===== src/rtl/mem_port_arbiter.sv =====
// mem_port_arbiter
//   Shares one single-ported 32-bit memory between the instruction-fetch port
//   and the load/store data port. Each requester holds req until it sees a
//   one-cycle valid pulse. Requests are serialized onto a registered memory bus.
//   A bounded wait timer turns a missing acknowledge into an error completion.
//
// Ports
//   clk, reset            clock, synchronous active-high reset
//   if_req/if_addr        fetch request and address
//   if_rdata/if_valid     fetched word and its completion pulse
//   d_req/d_addr/d_wdata/d_wmask   data request (d_wmask == 0 means read)
//   d_rdata/d_valid       load word and its completion pulse
//   err                   high with a valid pulse when the transaction timed out
//   mem_req/mem_addr/mem_wdata/mem_wmask   registered memory bus
//   mem_ack/mem_rdata     one-cycle acknowledge with read data
module mem_port_arbiter #(
  parameter int unsigned TIMEOUT = 16  // legal range 2..255
) (
  input  logic        clk,
  input  logic        reset,
  input  logic        if_req,
  input  logic [31:0] if_addr,
  output logic [31:0] if_rdata,
  output logic        if_valid,
  input  logic        d_req,
  input  logic [31:0] d_addr,
  input  logic [31:0] d_wdata,
  input  logic [3:0]  d_wmask,
  output logic [31:0] d_rdata,
  output logic        d_valid,
  output logic        err,
  output logic        mem_req,
  output logic [31:0] mem_addr,
  output logic [31:0] mem_wdata,
  output logic [3:0]  mem_wmask,
  input  logic        mem_ack,
  input  logic [31:0] mem_rdata
);

  typedef enum logic [1:0] {IDLE, BUSY_I, BUSY_D} state_t;
  typedef enum logic {GRANT_I, GRANT_D} grant_t;

  localparam logic [7:0] LAST_WAIT = 8'(TIMEOUT - 1);

  state_t      state, state_nx;
  grant_t      last_grant, last_grant_nx;
  logic [7:0]  wait_cnt, wait_cnt_nx;
  logic        mem_req_nx;
  logic [31:0] mem_addr_nx, mem_wdata_nx;
  logic [3:0]  mem_wmask_nx;
  logic [31:0] if_rdata_nx, d_rdata_nx;
  logic        if_valid_nx, d_valid_nx, err_nx;
  logic        if_elig, d_elig, pick_d;

  // The memory is word addressed; byte offsets are intentionally dropped.
  logic unused_addr_bits;
  assign unused_addr_bits = &{1'b0, if_addr[1:0], d_addr[1:0]};

  // NOTE: sequential state is written only with non-blocking assignments so
  // every register samples the same pre-edge values.
  always_ff @(posedge clk) begin
    if (reset) begin
      state      <= IDLE;
      last_grant <= GRANT_I;
      wait_cnt   <= '0;
      mem_req    <= 1'b0;
      mem_addr   <= '0;
      mem_wdata  <= '0;
      mem_wmask  <= '0;
      if_rdata   <= '0;
      if_valid   <= 1'b0;
      d_rdata    <= '0;
      d_valid    <= 1'b0;
      err        <= 1'b0;
    end else begin
      state      <= state_nx;
      last_grant <= last_grant_nx;
      wait_cnt   <= wait_cnt_nx;
      mem_req    <= mem_req_nx;
      mem_addr   <= mem_addr_nx;
      mem_wdata  <= mem_wdata_nx;
      mem_wmask  <= mem_wmask_nx;
      if_rdata   <= if_rdata_nx;
      if_valid   <= if_valid_nx;
      d_rdata    <= d_rdata_nx;
      d_valid    <= d_valid_nx;
      err        <= err_nx;
    end
  end

  always_comb begin
    // NOTE: every combinational output gets a default first, so no path
    // through the case statement can leave a value unassigned (no latches).
    state_nx      = state;
    last_grant_nx = last_grant;
    wait_cnt_nx   = wait_cnt;
    mem_req_nx    = mem_req;
    mem_addr_nx   = mem_addr;
    mem_wdata_nx  = mem_wdata;
    mem_wmask_nx  = mem_wmask;
    if_rdata_nx   = if_rdata;
    d_rdata_nx    = d_rdata;
    if_valid_nx   = 1'b0;
    d_valid_nx    = 1'b0;
    err_nx        = 1'b0;

    // A port whose valid is high this cycle is retiring its request; it must
    // not be granted again off the same still-high req.
    if_elig = if_req && !if_valid;
    d_elig  = d_req && !d_valid;
    pick_d  = d_elig && !(if_elig && last_grant == GRANT_D);

    case (state)
      IDLE: begin
        if (if_elig || d_elig) begin
          mem_req_nx  = 1'b1;
          wait_cnt_nx = '0;
          if (pick_d) begin
            state_nx      = BUSY_D;
            last_grant_nx = GRANT_D;
            mem_addr_nx   = {d_addr[31:2], 2'b00};
            mem_wdata_nx  = d_wdata;
            mem_wmask_nx  = d_wmask;
          end else begin
            state_nx      = BUSY_I;
            last_grant_nx = GRANT_I;
            mem_addr_nx   = {if_addr[31:2], 2'b00};
            mem_wdata_nx  = '0;
            mem_wmask_nx  = '0;
          end
        end
      end
      BUSY_I, BUSY_D: begin
        // An ack in the final wait cycle still counts as success.
        if (mem_ack || wait_cnt == LAST_WAIT) begin
          state_nx    = IDLE;
          mem_req_nx  = 1'b0;
          wait_cnt_nx = '0;
          err_nx      = !mem_ack;
          if (state == BUSY_I) begin
            if_valid_nx = 1'b1;
            if_rdata_nx = mem_ack ? mem_rdata : '0;
          end else begin
            d_valid_nx = 1'b1;
            d_rdata_nx = mem_ack ? mem_rdata : '0;
          end
        end else begin
          wait_cnt_nx = wait_cnt + 8'd1;
        end
      end
      default: state_nx = IDLE;
    endcase
  end

endmodule


===== config.mk =====
export PLATFORM = asap7
export DESIGN_NAME = mem_port_arbiter
export DESIGN_NICKNAME = d
export VERILOG_FILES = /design/src/rtl/mem_port_arbiter.sv
export SDC_FILE = /design/constraint.sdc
export NUM_CORES = 1
export LEC_CHECK = 0
export BUFFER_PORTS_ARGS = -buffer_cell BUFx3_ASAP7_75t_R
export CORE_MARGIN = 1
export CORE_UTILIZATION = 40
export CORNER = WC
export CTS_CLUSTER_DIAMETER = 40
export CTS_CLUSTER_SIZE = 30
export DETAILED_ROUTE_END_ITERATION = 16
export PLACE_DENSITY = 0.68
export SYNTH_ARGS = -nofsm -noshare
export SYNTH_HDL_FRONTEND = slang
export SYNTH_SLANG_ARGS = --single-unit

===== constraint.sdc =====
# times in ps, capacitances in fF
create_clock -name clk -period 860 [get_ports clk]
set_clock_uncertainty 20 [all_clocks]
set_input_delay 43 -clock clk [delete_from_list [all_inputs] [get_ports clk]]
set_output_delay 43 -clock clk [all_outputs]
set_load 2 [all_outputs]

==> impl_metrics.yaml, run 1 <==
outcome:
  status: "completed"
clock_network:
  clock_path_buffers: 2
  cts-resized-gates: 0
  clk_latency_ps: 122
  cts_sinks: 145
  clk_pin_slew_ps: 24
  cts_tree: "built"
  root_buffer: "BUFx4"
  cts_buffers: 17
  cts_max_level: 4
floorplanning:
  rows: 54
  dieArea_um2: 279
  die_x_um: 16.7
  initial_core_util: 0.406
  num_io_pins: 273
  core_um2: 213
  die_y_um: 16.7
pwr:
  power.density_nw_per_um2: 3380
  peakVddDrop_v: 0.00159
  p_leak_nw: 1950
global_routing:
  grt_pass1_wl_mm: 3.30
  grt_overflow: 0
  grt_max_degree: 67
  grt_pass1_vias: 6962
  grt_usage: 0.0907
synthesis:
  synthesis.instances: 661
  synth_common_cells: "DFFHQNx1, INVx1, BUFx2"
  synth.distinct_cells: 25
  synthArstFlopShare: 0
  ys.warnings.count: 1
  ys_ff_latch: 145
  synthesis.area_um2: 86.5
  yosys.area.top_type_share: 0.489
  synth_area_leader_cell: "DFFHQNx1"
  synth-seq-area-share: 0.489
  ys.flop_type: "DFFHQNx1"
  synthTopCellsByArea: "DFFHQNx1, AO32x1, BUFx2, INVx1, AO22x1"
  yosysMostFrequentCell: "DFFHQNx1"
  syn_area_per_cell_um2: 0.131
route:
  route.detailed.drc: 0
  routed_wl_mm: 2.41
  firstDrtPassIters: 4
  viasPerCell: 6.05
  dr.first_iter.drc_count: 195
  vias: 7979
  wl_per_cell_um: 1.82
  antenna_left: 0
worst_setup_path:
  crit_arrival_ps: 645
  worstSetupEndpointType: "register"
  startpoint_type: "register"
  cp_top_family: "simple AND/OR/NAND/NOR gates"
  path_cells: "AND2x2, OA211x2, AND2x2, AO221x1, BUFx2"
  cp.required_ps: 940
  cp_slowest_cell: "AND2x2"
  path_max_fanout: 38
  path_class: "reg2reg"
  critPathBufInv: 1
  worst_path_largest_cell_delay_ps: 122
  cp_common_cell: "AND2x2"
placement:
  place_ws_ps: 323
  hpwlAfterDp_mm: 1.38
  routabilityCongestion: 0.547
  numPortBuffers: 266
timing:
  timing.final.ws_setup_ps: 296
  worst_pin_slew_ps: 221
  finalHoldViolCount: 0
  finalCritPeriodShare: 0.656
  period_minus_slack_ps: 564
  setup_viol: 0
  setup_tns_ps: 0
  slew_viol_final: 0
  max_slew_margin: 0.309
  clock.fmax_mhz: 1770
  rsz0062_at_grt: "no"
min_path:
  hold_path.class: "in2reg"
final_layout:
  nFillCells: 936
  drive_above_1_share: 0.601
  final_nets: 1335
  antenna_cells: 0
  syn2layout_area_growth_pct: 58.6
job:
  cap_violations: 0
==> metal layers <==
layer | vias to the layer above | wire length, um | global-route usage
M1 | 3216 | - | -
M2 | 3984 | 790 | 0.181
M3 | 592 | 1240 | 0.184
M4 | 187 | 220 | 0.0327
M5 | 0 | 157 | 0.0454
M6 | 0 | 0 | 0
M7 | - | 0 | 0
==> report_power, final <==
| group | leakage (nW) | switching [mW] | internal (mW) |
|---|---|---|---|
| combinational | 1440 | 0.0417 | 0.0558 |
| clock | 136 | 0.0670 | 0.116 |
| sequential | 382 | 0.00609 | 0.176 |
| total | 1950 | 0.115 | 0.348 |
==> per-stage QoR <==
| step | instances | hold WS, ps | util | cell area, um2 | power (mW) |
|---|---|---|---|---|---|
| after floorplan | 662 | 16.0 | - | 86.6 | 0.234 |
| after global placement | 925 | 54.1 | 0.488 | 104 | 0.259 |
| after detailed placement | 925 | 54.2 | 0.488 | 104 | 0.260 |
| after CTS | 1150 | -65.8 | 0.586 | 125 | 0.454 |
| after global routing | 1319 | 0.000930 | 0.643 | 137 | 0.476 |
| final | 1319 | 7.15 | 0.643 | 137 | 0.465 |
==> tightest hold or removal path, cell delays in order <==
cell	delay (ps)
BUFx2	23
BUFx3	24
BUFx2	25
AO22x1	27
AND2x2	27
==> path summary, 6_finish.rpt <==
kind	start	endpoint	slack, ps	depth (start not counted)
setup reg to reg	state[0]	mem_addr[18]	296	5
setup / recovery	state[0]	mem_addr[18]	296	5
hold reg to reg	d_rdata[13]	d_rdata[13]	75	2
hold / removal	d_wdata[28]	mem_wdata[28]	7	5
==> cell families (layout without fill, tap and decap cells) <==
family	count (synthesis)	after routing	share of synthesized area
XOR/XNOR	2	2	0.00371
AND/OR/NAND/NOR	101	101	0.103
AO/OA/AOI/OAI	154	154	0.225
buffers and inverters	258	807	0.179
flip-flops	145	145	0.489
other	1	2	0.000505
==> cell usage in the layout, fill, tap and decap left out <==
| cell type | n |
|---|---|
| AND2x2 | 42 |
| AND3x1 | 8 |
| AO21x2 | 1 |
| AO221x1 | 30 |
| AO22x1 | 37 |
| AO32x1 | 66 |
| AOI211x1 | 1 |
| BUFx10 | 16 |
| BUFx2 | 369 |
| BUFx24 | 5 |
| BUFx3 | 266 |
| BUFx4 | 1 |
| CKINVDCx6p67 | 1 |
| DFFHQNx1 | 145 |
| INVx1 | 141 |
| INVx2 | 1 |
| INVx3 | 2 |
| INVx6 | 5 |
| NAND2x1 | 7 |
| NOR2x1 | 32 |
| OA211x2 | 6 |
| OA21x2 | 4 |
| OA31x2 | 1 |
| OAI21x1 | 8 |
| OR2x2 | 3 |
| OR2x4 | 1 |
| OR3x1 | 6 |
| OR4x2 | 2 |
| TIELOx1 | 2 |
| XNOR2x2 | 1 |
| XOR2x2 | 1 |
==> area by class of cell <==
type	count	area, um2	area share
tap	108	3.15	0.0229
inverter	142	6.23	0.0454
tie	2	0.0875	0.000637
clock buffer	24	5.70	0.0415
multi-input combinational	257	28.7	0.209
timing repair buffer	633	50.0	0.364
sequential	145	42.3	0.308
clock inverter	8	1.08	0.00786
==> state kept, by name, summed over array words and instances (netlist names), 2 cells and up <==
name / cells
mem_wdata: 32
state: 2
wait_cnt: 8
d_rdata: 32
if_rdata: 32
mem_wmask: 4
mem_addr: 30
==> repair_timing <==
action	4_1_cts	5_1_grt
setup endpoints to repair	0	0
setup buffers	0	0
hold buffers	193	169
hold endpoints to repair	136	76
Power figures use the tool's default switching activity.
==> run 2: changes to the inputs <==
==> constraint.sdc (replaced) <==
# times in ps, capacitances in fF
create_clock -name clk -period 560 [get_ports clk]
set_clock_uncertainty 20 [all_clocks]
set_input_delay 28 -clock clk [delete_from_list [all_inputs] [get_ports clk]]
set_output_delay 28 -clock clk [all_outputs]
set_load 2 [all_outputs]
==> run 2 against run 1 <==
Effect of this change: the run now ends with negative hold slack unresolved; first-iteration DRC count is 17% lower; combinational power up 68%; sequential power increased by 53%; sequential share of layout area decreased by 1.3 points; setup slack worse by 230 ps; global-route usage grew 0.12 points; critical path depth increased by 1; utilization grew 2.9 points; largest power group is now registers; highest routed layer unchanged.
==> impl_metrics.yaml, run 2 (synthesized netlist as in run 1, its figures left out) <==
outcome:
  status: "complete, but fails checks"
  violations: "negative hold slack"
final_layout:
  syn2layout_area_growth_pct: 65.7
  final_cell_mix: "BUFx2, BUFx3, DFFHQNx1"
  antenna_cells: 0
  nFillCells: 900
  largestRegisters: "d_rdata x32, if_rdata x32, mem_wdata x32"
  final_area_um2: 143
  final_nets: 1407
  drive_above_1_share: 0.624
  final_common_cell: "BUFx2"
timing:
  setup_viol: 0
  max_slew_margin: 0.326
  rsz0062_at_grt: "no"
  holdWs_ps: -50.6
  setup_tns_ps: 0
  period_minus_slack_ps: 492
  finalCritPeriodShare: 0.879
  worst_pin_slew_ps: 216
  clock.fmax_mhz: 2030
  finalHoldViolCount: 10
  slew_viol_final: 0
global_routing:
  grt_pass1_vias: 6847
  grt_max_degree: 66
  grt_overflow: 0
  grt_usage: 0.0919
  grt_pass1_wl_mm: 3.32
pwr:
  peakVddDrop_v: 0.00242
  power.density_nw_per_um2: 4910
  p_leak_nw: 2040
worst_setup_path:
  crit_arrival_ps: 574
  r2r_start: "state[1]"
  critPathBufInv: 2
  r2r_slack_ps: 68
  reg2regPathDepth: 6
  cp.depth: 6
  worst_path_largest_cell_delay_ps: 120
  worstSetupStartpoint: "state[1]"
  cp_top_family: "simple AND/OR/NAND/NOR gates"
  path_cells: "AND2x2, OA211x2, AND2x2, AO221x1, BUFx2, BUFx2"
  cp.required_ps: 642
  crit_end: "mem_addr[14]"
  cp_slowest_cell: "DFFHQNx1"
  path_max_fanout: 30
  worstSetupEndpointType: "register"
  r2r-end: "mem_addr[14]"
  startpoint_type: "register"
  path_class: "reg2reg"
clock_network:
  cts_setup_buffers: 0
  cts_sinks: 145
  root_buffer: "BUFx4"
  clk_latency_ps: 123
  clock_path_buffers: 2
  cts_tree: "built"
  cts_buffers: 17
  cts_max_level: 4
  cts-resized-gates: 0
  clk_pin_slew_ps: 26
floorplanning:
  core_um2: 213
  dieArea_um2: 279
  rows: 54
  die_y_um: 16.7
  num_io_pins: 273
  die_x_um: 16.7
  initial_core_util: 0.406
min_path:
  hold_path.class: "in2reg"
  hold_depth: 3
placement:
  place_area_um2: 105
  routabilityCongestion: 0.538
  numPortBuffers: 266
  hpwlAfterDp_mm: 1.38
route:
  wl_per_cell_um: 1.81
  routed_wl_mm: 2.51
  antenna_left: 0
  vias: 8434
  wl_m3_mm: 1.29
  wl_m2_um: 819
  route.detailed.drc: 0
  wl_m4_um: 241
  firstDrtPassIters: 5
  dr.first_iter.drc_count: 162
  viasPerCell: 6.06
job:
  cap_violations: 0
[run 2: changes by cell type in the layout (fill, tap and decap cells not counted), sizes merged]
cell     delta
BUF        +68
CKINVDC     +8
INV         -4
[run 2: worst register-to-register path, stage by stage, from the launching register on]
cell	delay [ps]
DFFHQNx1	120
AND2x2	56
OA211x2	47
AND2x2	92
AO221x1	83
BUFx2	29
BUFx2	24
[run 2: power breakdown]
group	internal, mW	switching (mW)	total [mW]
Sequential	0.270	0.00905	0.279
Clock	0.146	0.113	0.259
Combinational	0.0962	0.0679	0.166
Total	0.512	0.190	0.704
[run 2: per-stage QoR]
stage          utilization  instances  setup WS [ps]  power, mW
4_1_cts              0.592       1157           81.8      0.672
3_5_place_dp         0.490        931            114      0.399
5_1_grt              0.672       1391           47.9      0.723
6_report             0.672       1391           67.8      0.704
3_3_place_gp         0.490        931            113      0.399
2_1_floorplan            -        662            127      0.359
[run 2: worst min-delay path by stage]
stage / endpoint / start
finish: mem_addr[8] / if_addr[8]
global route: mem_addr[15] / if_addr[15]
CTS: mem_addr[19] / d_addr[19]
detailed placement: last_grant / reset
global placement: last_grant / reset
floorplan: last_grant / reset
[run 2: what timing repair did]
action                                  4_1_cts  5_1_grt
endpoints found under the setup margin        0        0
endpoints found under the hold margin       137       87
hold buffers                                194      234
[run 2: area by class of cell]
type                            instances  area [um2]  area share
Inverter                              142        6.23      0.0434
Tap cell                              108        3.15      0.0220
Tie cell                                2      0.0875    0.000610
Multi-Input combinational cell        257        28.7       0.200
Clock inverter                         12        3.24      0.0226
Sequential cell                       145        42.3       0.295
Timing Repair Buffer                  705        55.3       0.386
Clock buffer                           20        4.45      0.0310
[run 2: metal layers]
layer | vias up | part of all wire | GRT usage
M1 | 3360 | - | -
M2 | 4265 | 0.33 | 0.187
M3 | 622 | 0.51 | 0.177
M4 | 187 | 0.096 | 0.0342
M5 | 0 | 0.065 | 0.0539
M6 | 0 | 0 | 0
M7 | - | 0 | 0
